## config.mk

```make
export PLATFORM = asap7
export DESIGN_NAME = pipeline_hazard_ctrl
export DESIGN_NICKNAME = d
export VERILOG_FILES = /design/src/rtl/pipeline_hazard_ctrl_pkg.sv /design/src/rtl/pipeline_hazard_ctrl_load_use.sv /design/src/rtl/pipeline_hazard_ctrl.sv
export SDC_FILE = /design/constraint.sdc
export NUM_CORES = 1
export LEC_CHECK = 0
export BUFFER_PORTS_ARGS = -buffer_cell BUFx2_ASAP7_75t_R
export CORE_ASPECT_RATIO = 0.5
export CORE_UTILIZATION = 50
export CORNER = TC
export CTS_BUF_LIST = BUFx8_ASAP7_75t_R
export CTS_CLUSTER_DIAMETER = 5
export DETAILED_ROUTE_END_ITERATION = 12
export PLACE_DENSITY_LB_ADDON = 0.05
export SYNTH_ARGS = -nofsm -noshare
export SYNTH_HDL_FRONTEND = slang
export SYNTH_SLANG_ARGS = --single-unit
```

## constraint.sdc

```tcl
# times in ps, capacitances in fF
create_clock -name clk -period 650 [get_ports clk]
set_input_delay 65 -clock clk [delete_from_list [all_inputs] [get_ports clk]]
set_output_delay 65 -clock clk [all_outputs]
set_load 10 [all_outputs]
```

## src/rtl/pipeline_hazard_ctrl_pkg.sv

```systemverilog
// Shared core types for the hazard controller.
// State encoding and architectural register constants.
package core_pkg;

  typedef enum logic [1:0] {
    RUN,
    MEM_WAIT,
    REDIRECT,
    TIMEOUT_FLUSH
  } hz_state_t;

  localparam logic [4:0] REG_ZERO = 5'd0;

endpackage

```

## src/rtl/pipeline_hazard_ctrl_load_use.sv

```systemverilog
// Load-use detector: EX holds a load whose Rd
// feeds a source actually read by the ID instruction.
module load_use_detect
  import core_pkg::*;
(
  input  logic [4:0] id_rs1_i,
  input  logic [4:0] id_rs2_i,
  input  logic       id_uses_rs1_i,
  input  logic       id_uses_rs2_i,
  input  logic [4:0] ex_rd_i,
  input  logic       ex_mem_read_i,
  output logic       load_use_o
);

  logic hit1;
  logic hit2;

  assign hit1 = id_uses_rs1_i && (id_rs1_i == ex_rd_i);
  assign hit2 = id_uses_rs2_i && (id_rs2_i == ex_rd_i);

  assign load_use_o = ex_mem_read_i
                   && (ex_rd_i != REG_ZERO)
                   && (hit1 || hit2);

endmodule

```

## src/rtl/pipeline_hazard_ctrl.sv

```systemverilog
// Central hazard controller: stall/flush generation,
// redirect bubble sequencing, memory-wait timeout.
module pipeline_hazard_ctrl
  import core_pkg::*;
#(
  parameter int REDIRECT_BUBBLES = 1,
  parameter int MEM_TIMEOUT      = 255
) (
  input  logic        clk,
  input  logic        reset,
  input  logic [4:0]  ID_Rs1,
  input  logic [4:0]  ID_Rs2,
  input  logic        ID_UsesRs1,
  input  logic        ID_UsesRs2,
  input  logic [4:0]  ID_EX_Rd,
  input  logic        ID_EX_MemRead,
  input  logic        EX_Redirect,
  input  logic        dmem_req,
  input  logic        dmem_ready,
  output logic        pc_stall,
  output logic        IF_ID_stall,
  output logic        IF_ID_flush,
  output logic        ID_EX_flush,
  output logic        hazard_stall,
  output logic        hazard_flush,
  output logic        mem_timeout_err,
  output logic [31:0] stall_cycles
);

  localparam logic [2:0] RB    = 3'(REDIRECT_BUBBLES);
  localparam logic [2:0] RB_M1 = RB - 3'd1;
  localparam logic [7:0] TO_M1 = 8'(MEM_TIMEOUT) - 8'd1;

  hz_state_t   state_q, state_d;
  logic [7:0]  wait_q, wait_d;
  logic [2:0]  bub_q, bub_d;
  logic        pend_q, pend_d;
  logic        err_q, err_d;
  logic [31:0] scnt_q, scnt_d;

  logic mem_wait;
  logic load_use;
  logic pc_st_c, ifid_st_c, ifid_fl_c;
  logic idex_fl_c, hz_st_c, hz_fl_c;

  load_use_detect u_lu (
    .id_rs1_i      (ID_Rs1),
    .id_rs2_i      (ID_Rs2),
    .id_uses_rs1_i (ID_UsesRs1),
    .id_uses_rs2_i (ID_UsesRs2),
    .ex_rd_i       (ID_EX_Rd),
    .ex_mem_read_i (ID_EX_MemRead),
    .load_use_o    (load_use)
  );

  assign mem_wait = dmem_req && !dmem_ready;

  always_comb begin
    state_d   = state_q;
    wait_d    = wait_q;
    bub_d     = bub_q;
    pend_d    = pend_q;
    err_d     = err_q;
    pc_st_c   = 1'b0;
    ifid_st_c = 1'b0;
    ifid_fl_c = 1'b0;
    idex_fl_c = 1'b0;
    hz_st_c   = 1'b0;
    hz_fl_c   = 1'b0;

    if (state_q == TIMEOUT_FLUSH) begin
      hz_fl_c   = 1'b1;
      ifid_fl_c = 1'b1;
      idex_fl_c = 1'b1;
      state_d   = RUN;
      wait_d    = '0;
      pend_d    = 1'b0;
    end else if (mem_wait) begin
      pc_st_c   = 1'b1;
      ifid_st_c = 1'b1;
      hz_st_c   = 1'b1;
      state_d   = MEM_WAIT;
      wait_d    = wait_q + 8'd1;
      // an interrupted bubble train restarts after the wait
      if (EX_Redirect || state_q == REDIRECT)
        pend_d = 1'b1;
      if (wait_q >= TO_M1) begin
        state_d = TIMEOUT_FLUSH;
        err_d   = 1'b1;
        pend_d  = 1'b0;
        wait_d  = '0;
      end
    end else if (state_q == MEM_WAIT) begin
      wait_d = '0;
      pend_d = 1'b0;
      if (pend_q || EX_Redirect) begin
        state_d = REDIRECT;
        bub_d   = RB;
      end else begin
        state_d = RUN;
        if (load_use) begin
          pc_st_c   = 1'b1;
          ifid_st_c = 1'b1;
          idex_fl_c = 1'b1;
        end
      end
    end else if (state_q == REDIRECT || EX_Redirect) begin
      ifid_fl_c = 1'b1;
      idex_fl_c = 1'b1;
      if (EX_Redirect) begin
        bub_d   = RB_M1;
        state_d = (RB > 3'd1) ? REDIRECT : RUN;
      end else begin
        bub_d   = bub_q - 3'd1;
        state_d = (bub_q <= 3'd1) ? RUN : REDIRECT;
      end
    end else if (load_use) begin
      pc_st_c   = 1'b1;
      ifid_st_c = 1'b1;
      idex_fl_c = 1'b1;
    end
  end

  assign pc_stall     = !reset && pc_st_c;
  assign IF_ID_stall  = !reset && ifid_st_c;
  assign IF_ID_flush  = !reset && ifid_fl_c;
  assign ID_EX_flush  = !reset && idex_fl_c;
  assign hazard_stall = !reset && hz_st_c;
  assign hazard_flush = !reset && hz_fl_c;

  assign scnt_d = (pc_stall && scnt_q != 32'hFFFF_FFFF)
                ? scnt_q + 32'd1 : scnt_q;

  always_ff @(posedge clk) begin
    if (reset) begin
      state_q <= RUN;
      wait_q  <= '0;
      bub_q   <= '0;
      pend_q  <= 1'b0;
      err_q   <= 1'b0;
      scnt_q  <= '0;
    end else begin
      state_q <= state_d;
      wait_q  <= wait_d;
      bub_q   <= bub_d;
      pend_q  <= pend_d;
      err_q   <= err_d;
      scnt_q  <= scnt_d;
    end
  end

  assign mem_timeout_err = err_q;
  assign stall_cycles    = scnt_q;

endmodule

```

==> results.cfg, run 1 <==
[drt]
drt_iter0_drc = 114
via_per_inst = 7.36
postRouteWirelength_microns = 829
dr.pass1.iters = 4
ant_nets = 0
via_count = 3225
drt_drc_violations_left = 0
avgRoutedWirePerCell_microns = 1.89

[synth]
synth-async-reset-ratio_pct = 0
synth.cell_area_sq_um = 40.9
synth_nets = 359
netlist.top_cell.by_area = DFFHQNx1_ASAP7_75t_R
synthDistinctLibCells = 31
yosys.area.top_type_share_pct = 33.5
synth_top_cells_by_count = DFFHQNx1_ASAP7_75t_R, INVx1_ASAP7_75t_R, AO21x1_ASAP7_75t_R, AND3x1_ASAP7_75t_R, OR3x1_ASAP7_75t_R
synth_most_common_cell = DFFHQNx1_ASAP7_75t_R
synthesis.instances = 336
post_synth.cell_area_avg_sq_um = 0.122
synth_area_leaders = DFFHQNx1_ASAP7_75t_R, AO21x1_ASAP7_75t_R, AND3x1_ASAP7_75t_R, INVx1_ASAP7_75t_R, XNOR2x2_ASAP7_75t_R
yosys_synthesis_warning_count = 1
ys_dominant_reg_cell = DFFHQNx1_ASAP7_75t_R
yosysSeqAreaShare_pct = 33.5
synth-seq-cells = 47

[sta]
final.setup_skew_ps = 3.68
count_of_pins_over_their_slew_limit = 0
setup-tns-final_ps = 0
number_of_setup_violations_in_the_final_report = 0
achievable-frequency_mhz = 1970
final_worst_path_period_need_ps = 508
grt_setup_unrepaired = no
period_share_pct = 78.2
timing.max_slew.rel_slack_pct = 52.7
finalHoldViolCount = 0
worst_hold_slack_ps = 52.5
worst_pin_slew_ps = 151

[layout]
num-nets-final = 414
syn2layout_area_growth_pct = 14.4
fin_util_pct = 59.2
drive_gt1_share_pct = 34.4
multi_input_comb_area_sq_um = 23.8
fillers = 463
n_antenna_cell = 0
postLayoutCellArea_sq_um = 46.8
layout.area.seq_sq_um = 13.7

[cts]
cts_buffers = 5
htree_num_levels = 2
clock-sinks = 47
cts_setup_buffers = 0
clockRootBuffer = BUFx8_ASAP7_75t_R
insertion_delay_to_the_later_sink_of_the_worst_skew_pair_ps = 50
cts_hold_buffers = 0
cts_repair_resize_count = 0
clock_tree.buffer_depth = 2
clock_pin_slew_on_the_worst_setup_and_hold_paths_ps = 19
tritoncts = built

[worst_setup_path]
crit_path_max_fanout = 37
worst-endpoint-required_ps = 585
launching_element_type_of_the_critical_path = flip-flop
worstSetupEndpointType = output pin
crit_path_arrival_time_ps = 443
worst-setup-path-type = flip-flop to output pin

[global_routing]
global_route_overflow = 0
grt_first_pass_wirelength_microns = 1380
grtUsagem3_pct = 16.9
grt_max_degree = 38
gr-usage-all-layers_pct = 8.59
grt_use_m2_pct = 18.8
first_global_vias = 3071
grt.m4_usage_pct = 4.17
top_usage_layer = M2

[pwr]
totalPowerFinal_mw = 0.175
power.share.switching_pct = 25.8
total_switching_power_mw = 0.0452
clock_network_fraction_of_design_power_pct = 36.6
irDropWorstVdd_mv = 2.19
power.internal_mw = 0.130
power.share.sequential_pct = 50.5
power_density_mw_per_mm2 = 3740
comb_power_share_pct = 12.9
leak_pwr_nw = 42.2

[place]
placed_wire_length_estimate_microns = 615
gp_congestion = 0.532
buffer_ports.inserted = 61
dpl_cell_area_sq_um = 45.6

[min_path]
hp-class = flip-flop to flip-flop

[floorplan]
dieArea_sq_um = 124
initial_core_utilization_pct = 51.7
io-pin-count = 62
design.core.area_sq_um = 79.1
chipHeight_microns = 8.40
die_width_microns = 14.8
std_cell_rows = 23

[run_status]
run_status = completed

[job]
cap_viol_max_count = 0
registers in the layout, indices dropped and copies added, names as in the netlist:
register and cells:
mem_timeout_err 1, pend_q 1, state_q 2, bub_q 3, stall_cycles 32, wait_q 8
area by class of cell:
| class | count | area share, % |
|---|---|---|
| multi-input combinational | 226 | 50.8 |
| sequential | 47 | 29.3 |
| timing repair buffer | 63 | 9.87 |
| inverter | 48 | 4.58 |
| tap | 46 | 2.86 |
| clock buffer | 6 | 2.24 |
| clock inverter | 2 | 0.405 |
final timing paths:
check | start | endpoint | slack, ps | cells past startpoint
setup reg to reg | state_q[1]$_SDFFE_PP0P_ | stall_cycles[27]$_SDFFE_PP0P_ | 226 | 8
hold reg to reg | mem_timeout_err$_SDFFE_PP0P_ | mem_timeout_err$_SDFFE_PP0P_ | 53 | 1
hold / removal | mem_timeout_err$_SDFFE_PP0P_ | mem_timeout_err$_SDFFE_PP0P_ | 53 | 1
setup / recovery | state_q[1]$_SDFFE_PP0P_ | pc_stall | 142 | 7
cells in the final DEF (no fill, tap or decap), types with 2 or more instances in the layout:
cell type / synthesis / routed
OR2x2_ASAP7_75t_R: 8 / 8
OAI21x1_ASAP7_75t_R: 6 / 6
AOI211x1_ASAP7_75t_R: 8 / 8
NOR3x1_ASAP7_75t_R: 3 / 3
AND2x2_ASAP7_75t_R: 7 / 7
AOI21x1_ASAP7_75t_R: 12 / 12
NOR2x1_ASAP7_75t_R: 13 / 13
AND3x1_ASAP7_75t_R: 26 / 26
BUFx2_ASAP7_75t_R: 9 / 61
DFFHQNx1_ASAP7_75t_R: 47 / 47
OR3x2_ASAP7_75t_R: 2 / 2
OA21x2_ASAP7_75t_R: 16 / 16
AO31x2_ASAP7_75t_R: 2 / 2
INVx2_ASAP7_75t_R: 3 / 3
OA211x2_ASAP7_75t_R: 14 / 14
OR3x1_ASAP7_75t_R: 18 / 18
XNOR2x2_ASAP7_75t_R: 11 / 11
INVx1_ASAP7_75t_R: 45 / 45
NAND2x1_ASAP7_75t_R: 17 / 17
BUFx8_ASAP7_75t_R: 0 / 6
OR4x1_ASAP7_75t_R: 16 / 16
OR5x1_ASAP7_75t_R: 7 / 7
AND4x1_ASAP7_75t_R: 4 / 4
BUFx3_ASAP7_75t_R: 4 / 2
AO21x1_ASAP7_75t_R: 30 / 30
power by group through the flow:
stage	sequential [mW]	clock (mW)	combinational [mW]
3_5_place_dp	0.0918	0	0.0226
4_1_cts	0.0886	0.0649	0.0226
6_report	0.0886	0.0641	0.0226
3_3_place_gp	0.0918	0	0.0223
5_1_grt	0.0885	0.0678	0.0235
2_1_floorplan	0.0916	0	0.0180
metrics by stage:
step / cells / setup slack [ps]
after floorplan: 336 / 223
after global placement: 430 / 161
after detailed placement: 430 / 159
after CTS: 438 / 148
after global routing: 438 / 129
final: 438 / 142
layer usage:
metal	routed length [microns]	vias up
M7	0	-
M6	0	0
M5	26	0
M4	99	32
M3	384	213
M2	319	1689
M1	-	1291
worst max-delay path, stage by stage (launching register included):
cell and delay, ps:
DFFHQNx1_ASAP7_75t_R 73, INVx1_ASAP7_75t_R 39, AO21x1_ASAP7_75t_R 48, NOR2x1_ASAP7_75t_R 27, AOI21x1_ASAP7_75t_R 13, BUFx3_ASAP7_75t_R 37
INVx2_ASAP7_75t_R 81, BUFx2_ASAP7_75t_R 62
cells by family after synthesis:
logic type / after synthesis / share of synthesized area (%)
AO/OA/AOI/OAI: 92 / 25.6
XOR/XNOR: 11 / 4.31
buffers and inverters: 63 / 8.40
flip-flops: 47 / 33.5
AND/OR/NAND/NOR: 123 / 28.2
(Power assumes the default switching activity.)
==> run 2: changes to the inputs <==
==> constraint.sdc (replaced) <==
# times in ps, capacitances in fF
create_clock -name clk -period 530 [get_ports clk]
set_input_delay 53 -clock clk [delete_from_list [all_inputs] [get_ports clk]]
set_output_delay 53 -clock clk [all_outputs]
set_load 10 [all_outputs]
==> results.cfg, run 2 (synthesized netlist as in run 1, its figures left out) <==
[drt]
drt_iter0_drc = 106
wl_m2_microns = 318
drt_drc_violations_left = 0
dr.pass1.iters = 4
avgRoutedWirePerCell_microns = 1.88
dr_wl_m4_microns = 111
via_count = 3181
dr_wl_m3_microns = 369
ant_nets = 0
postRouteWirelength_microns = 822
via_per_inst = 7.26

[cts]
clockRootBuffer = BUFx8_ASAP7_75t_R
cts_repair_resize_count = 0
cts_buffers = 5
tritoncts = built
cts_setup_buffers = 0
clock_pin_slew_on_the_worst_setup_and_hold_paths_ps = 17
clock_tree.buffer_depth = 2
insertion_delay_to_the_later_sink_of_the_worst_skew_pair_ps = 49
htree_num_levels = 2
cts_hold_buffers = 0
clock-sinks = 47

[place]
placed_wire_length_estimate_microns = 614
dpl_cell_area_sq_um = 45.7
buffer_ports.inserted = 61
gp_congestion = 0.526

[floorplan]
dieArea_sq_um = 124
die_width_microns = 14.8
chipHeight_microns = 8.40
std_cell_rows = 23
initial_core_utilization_pct = 51.7
design.core.area_sq_um = 79.1
io-pin-count = 62

[layout]
most_common_cell_after_layout_fill_and_taps_aside = BUFx2_ASAP7_75t_R
drive_gt1_share_pct = 34.2
n_antenna_cell = 0
postLayoutCellArea_sq_um = 46.7
num-nets-final = 415
largest_reg_flops = 32
most-common-layout-cells = BUFx2_ASAP7_75t_R, DFFHQNx1_ASAP7_75t_R, INVx1_ASAP7_75t_R
fillers = 466
syn2layout_area_growth_pct = 14.0

[job]
cap_viol_max_count = 0

[global_routing]
grt_first_pass_wirelength_microns = 1380
gr-usage-all-layers_pct = 8.60
first_global_vias = 3147
global_route_overflow = 0
grt_max_degree = 23

[sta]
finalHoldViolCount = 0
setup-tns-final_ps = 0
timing.max_slew.rel_slack_pct = 62.7
number_of_setup_violations_in_the_final_report = 0
count_of_pins_over_their_slew_limit = 0
final.setup_skew_ps = 2.94
worst_pin_slew_ps = 119
final_worst_path_period_need_ps = 410
period_share_pct = 77.3
achievable-frequency_mhz = 2440
grt_setup_unrepaired = no

[worst_setup_path]
worst_r2r_path_depth = 8
crit_path_arrival_time_ps = 357
launching_element_type_of_the_critical_path = flip-flop
crit-reg2reg-capture = stall_cycles[27]$_SDFFE_PP0P_
cp-startpoint = state_q[1]$_SDFFE_PP0P_
worst-endpoint-required_ps = 477
worst-setup-path-type = flip-flop to output pin
worstSetupEndpointType = output pin
crit_path_max_fanout = 20
rr_startpoint = state_q[1]$_SDFFE_PP0P_
r2r_setup_slack_ps = 140

[min_path]
hp-class = primary input to flip-flop
hold_path.startpoint = EX_Redirect
hold_path_end = bub_q[1]$_SDFFE_PP0P_
min_path_cells = 3

[pwr]
irDropWorstVdd_mv = 2.02
power_density_mw_per_mm2 = 4380
leak_pwr_nw = 42.0

[run_status]
run_status = completed
## run 2: cell count changes in the layout (fill, tap and decap cells not counted)
cell | before | now
BUFx3_ASAP7_75t_R | 2 | 3
INVx3_ASAP7_75t_R | 0 | 1
BUFx8_ASAP7_75t_R | 6 | 5
INVx4_ASAP7_75t_R | 1 | 0
INVx1_ASAP7_75t_R | 45 | 46
INVx5_ASAP7_75t_R | 1 | 0
## run 2: area by class of cell
type	instances	area [sq um]	area share, %
multi-input cells	226	23.8	51.0
flip-flops and latches	47	13.7	29.4
clock inverters	2	0.117	0.250
inverters	48	2.14	4.59
well taps	46	1.34	2.87
repair buffers	64	4.71	10.1
clock buffers	5	0.875	1.87
## run 2: through the flow
stage | util (%) | hold WS (ps) | std cells | setup WS, ps | power [mW]
6_report | 59.0 | 46.2 | 438 | 120 | 0.204
5_1_grt | 59.0 | 47.4 | 438 | 110 | 0.210
4_1_cts | 59.0 | 45.8 | 438 | 123 | 0.206
3_5_place_dp | 57.7 | 53.1 | 431 | 141 | 0.140
3_3_place_gp | 57.7 | 53.0 | 431 | 145 | 0.140
2_1_floorplan | - | 51.1 | 336 | 115 | 0.134
## run 2: worst max-delay path, cell delays in order (launching register included)
cell	delay, ps
DFFHQNx1_ASAP7_75t_R	71
INVx1_ASAP7_75t_R	38
AO21x1_ASAP7_75t_R	49
NOR2x1_ASAP7_75t_R	27
AOI21x1_ASAP7_75t_R	18
INVx2_ASAP7_75t_R	40
BUFx2_ASAP7_75t_R	54
## run 2: worst max-delay path by stage
stage,endpoint,slack (ps),cells after the start
final,pc_stall,120,6
after global routing,pc_stall,110,6
after CTS,pc_stall,123,6
after detailed placement,stall_cycles[27]$_SDFFE_PP0P_,141,8
after global placement,stall_cycles[27]$_SDFFE_PP0P_,145,8
after floorplan,pc_stall,115,7
## run 2: layer usage
layer  GRT usage, %  vias to the layer above  part of all wire, %
M3             16.7                      208                   45
M6                0                        0                    0
M2             19.0                     1645                   39
M5             1.91                        0                  2.7
M1                -                     1292                    -
M7                0                        -                    0
M4             4.36                       36                   14
## run 2: report_power, final
group / switching [mW] / internal [mW]
sequential: 0.00187 / 0.107
combinational: 0.0157 / 0.0122
clock: 0.0343 / 0.0334
==> run 3: changes to the inputs <==
--- a/config.mk
+++ b/config.mk
@@ -5,6 +5,7 @@
 export SDC_FILE = /design/constraint.sdc
 export NUM_CORES = 1
 export LEC_CHECK = 0
+export ABC_AREA = 1
 export BUFFER_PORTS_ARGS = -buffer_cell BUFx2_ASAP7_75t_R
 export CORE_ASPECT_RATIO = 0.5
 export CORE_UTILIZATION = 50
==> constraint.sdc (replaced) <==
# times in ps, capacitances in fF
create_clock -name clk -period 350 [get_ports clk]
set_input_delay 35 -clock clk [delete_from_list [all_inputs] [get_ports clk]]
set_output_delay 35 -clock clk [all_outputs]
set_load 10 [all_outputs]
==> results.cfg, run 3 <==
[worst_setup_path]
worst_r2r_path_depth = 8
critical_path.slowest_cell = DFFHQNx1_ASAP7_75t_R
rr_startpoint = stall_cycles[0]$_SDFFE_PP0P_
crit_path_max_fanout = 6
worstSetupEndpoint = IF_ID_stall
worstSetupEndpointType = output pin
worst-setup-path-type = flip-flop to output pin
critical-path-top-delay-family = buffers and inverters
critPathMaxStageDelay_ps = 58
worstSetupPathDepth = 8
critical_path.most_common_cell = INVx1_ASAP7_75t_R
crit_path_arrival_time_ps = 299
launching_element_type_of_the_critical_path = flip-flop
cp-startpoint = state_q[0]$_SDFFE_PP0P_
cp.buffers_inverters = 3
r2r_setup_slack_ps = 28
crit-reg2reg-capture = stall_cycles[21]$_SDFFE_PP0P_
path_cells = INVx1 > NAND2x2 > AO21x1 > OAI21x1 > NOR2x1 > AOI21x1 > INVx1 > BUFx3
worst-endpoint-required_ps = 315

[synth]
yosys.area.top_type_share_pct = 27.9
yosys_synthesis_warning_count = 1
synthDistinctLibCells = 31
synth.cell_area_sq_um = 49.1
yosysSeqAreaShare_pct = 27.9
synth_area_leaders = DFFHQNx1_ASAP7_75t_R, AOI21x1_ASAP7_75t_R, NAND2x1_ASAP7_75t_R, OAI21x1_ASAP7_75t_R, NOR2x1_ASAP7_75t_R
synth_top_cells_by_count = INVx1_ASAP7_75t_R, NAND2x1_ASAP7_75t_R, AOI21x1_ASAP7_75t_R, DFFHQNx1_ASAP7_75t_R, NOR2x1_ASAP7_75t_R
netlist.top_cell.by_area = DFFHQNx1_ASAP7_75t_R
ys_dominant_reg_cell = DFFHQNx1_ASAP7_75t_R
post_synth.cell_area_avg_sq_um = 0.119
synth_nets = 436
synth-async-reset-ratio_pct = 0
synth_most_common_cell = INVx1_ASAP7_75t_R
synth-seq-cells = 47
synthesis.instances = 413

[sta]
achievable-frequency_mhz = 2990
final_worst_path_period_need_ps = 334
number_of_setup_violations_in_the_final_report = 0
grt_setup_unrepaired = no
final.setup_skew_ps = 3.50
timing.max_slew.rel_slack_pct = 52.5
setup-tns-final_ps = 0
count_of_pins_over_their_slew_limit = 0
period_share_pct = 95.5
finalHoldViolCount = 0
worst_pin_slew_ps = 152

[place]
placed_wire_length_estimate_microns = 692
buffer_ports.inserted = 61
dpl.cell_count = 513
gp_congestion = 0.556

[layout]
largest_reg_flops = 32
drive_gt1_share_pct = 29.7
multi_input_comb_area_sq_um = 31.3
syn2layout_area_growth_pct = 13.3
number_of_cells_in_the_finished_layout_apart_from_fillers = 521
num-nets-final = 493
most-common-layout-cells = INVx1_ASAP7_75t_R, BUFx2_ASAP7_75t_R, NAND2x1_ASAP7_75t_R
layout.area.seq_sq_um = 13.7
fillers = 536
n_antenna_cell = 0

[cts]
cts_hold_buffers = 0
htree_num_levels = 2
tritoncts = built
cts_buffers = 5
clock-sinks = 47
clock_pin_slew_on_the_worst_setup_and_hold_paths_ps = 17
clockRootBuffer = BUFx8_ASAP7_75t_R
insertion_delay_to_the_later_sink_of_the_worst_skew_pair_ps = 50
clock_tree.buffer_depth = 2

[floorplan]
design.core.area_sq_um = 94.4
chipHeight_microns = 9.01
die_width_microns = 16.0
dieArea_sq_um = 144
initial_core_utilization_pct = 52.1
std_cell_rows = 25
io-pin-count = 62

[drt]
via_count = 3465
drt_drc_violations_left = 0
postRouteWirelength_microns = 908
drt_iter0_drc = 65
dr_wl_m3_microns = 428
via_per_inst = 6.65
avgRoutedWirePerCell_microns = 1.74
wl_m2_microns = 374
dr.pass1.iters = 3
dr_wl_m4_microns = 90
topRoutingLayerUsed = M5
ant_nets = 0

[global_routing]
first_global_vias = 3423
grt_first_pass_wirelength_microns = 1520
grt_max_degree = 34
gr-usage-all-layers_pct = 7.97
global_route_overflow = 0

[min_path]
hold_path.startpoint = dmem_ready
hp-class = primary input to flip-flop

[pwr]
leak_pwr_nw = 50.6
power_density_mw_per_mm2 = 6130
totalPowerFinal_mw = 0.341
irDropWorstVdd_mv = 2.55

[run_status]
run_status = completed

[job]
cap_viol_max_count = 0
run 3: cell types whose count changed after synthesis, sizes merged, moves of 16 or more:
cell / change
AO21: -18
OAI21: +30
NAND2: +36
XOR2: +21
NOR2: +32
OR3: -19
INV: +16
OR4: -16
AOI21: +37
run 3: cell families (layout without fill, tap and decap cells):
kind of cell	Yosys count	in the layout	synth area share [%]
simple gates	150	150	29.5
buf+inv	79	137	8.57
compound gates	111	111	25.5
flops	47	47	27.9
xor+xnor	26	26	8.51
run 3: worst min-delay path by stage:
stage                                    end  slack, ps  cells past startpoint
2_1_floorplan  stall_cycles[31]$_SDFFE_PP0P_         52                      1
5_1_grt              state_q[0]$_SDFFE_PP0P_         23                      3
3_5_place_dp   stall_cycles[31]$_SDFFE_PP0P_         54                      1
6_report             state_q[0]$_SDFFE_PP0P_         23                      3
4_1_cts              state_q[0]$_SDFFE_PP0P_         22                      3
3_3_place_gp   stall_cycles[31]$_SDFFE_PP0P_         53                      1
run 3: area by class of cell:
class / count / area share (%)
sequential: 47 / 24.6
timing repair buffer: 65 / 8.98
tap: 50 / 2.62
inverter: 64 / 5.18
clock buffer: 7 / 2.20
clock inverter: 1 / 0.157
multi-input combinational: 287 / 56.3
run 3: through the flow:
stage / worst slack [ps] / utilization [%] / area [sq um] / hold slack [ps]
6_report: 15.8 / 59.0 / 55.7 / 22.8
5_1_grt: 3.46 / 59.0 / 55.7 / 23.0
4_1_cts: 2.64 / 58.9 / 55.6 / 22.3
3_5_place_dp: 32.0 / 57.5 / 54.3 / 53.7
3_3_place_gp: 38.7 / 57.5 / 54.3 / 53.3
2_1_floorplan: 10.1 / - / 49.1 / 52.1
run 3: worst register-to-register path, stage by stage (launching register included):
cell,delay [ps]
DFFHQNx1_ASAP7_75t_R,72
NOR2x2_ASAP7_75t_R,29
NAND2x1_ASAP7_75t_R,31
NOR2x2_ASAP7_75t_R,31
NAND3x1_ASAP7_75t_R,30
NOR2x1_ASAP7_75t_R,43
XOR2x2_ASAP7_75t_R,46
NAND2x1_ASAP7_75t_R,10
AOI21x1_ASAP7_75t_R,15
run 3: layer usage:
metal	global-route usage, %	vias up
M1	-	1427
M2	17.7	1844
M3	16.0	165
M4	3.68	29
M5	1.15	0
M6	0	0
M7	0	-
run 3: power breakdown:
| group | switching [mW] | total (mW) | leakage (nW) | internal [mW] |
|---|---|---|---|---|
| registers | 0.00315 | 0.165 | 10.3 | 0.162 |
| logic | 0.0308 | 0.0504 | 38.5 | 0.0196 |
| clock network | 0.0562 | 0.126 | 1.77 | 0.0693 |
| total | 0.0902 | 0.341 | 50.6 | 0.251 |
run 3: repair_timing:
item                       in CTS  in global routing
setup buffers                   0                  0
resized for setup               0                  4
setup endpoints to repair       0                  2
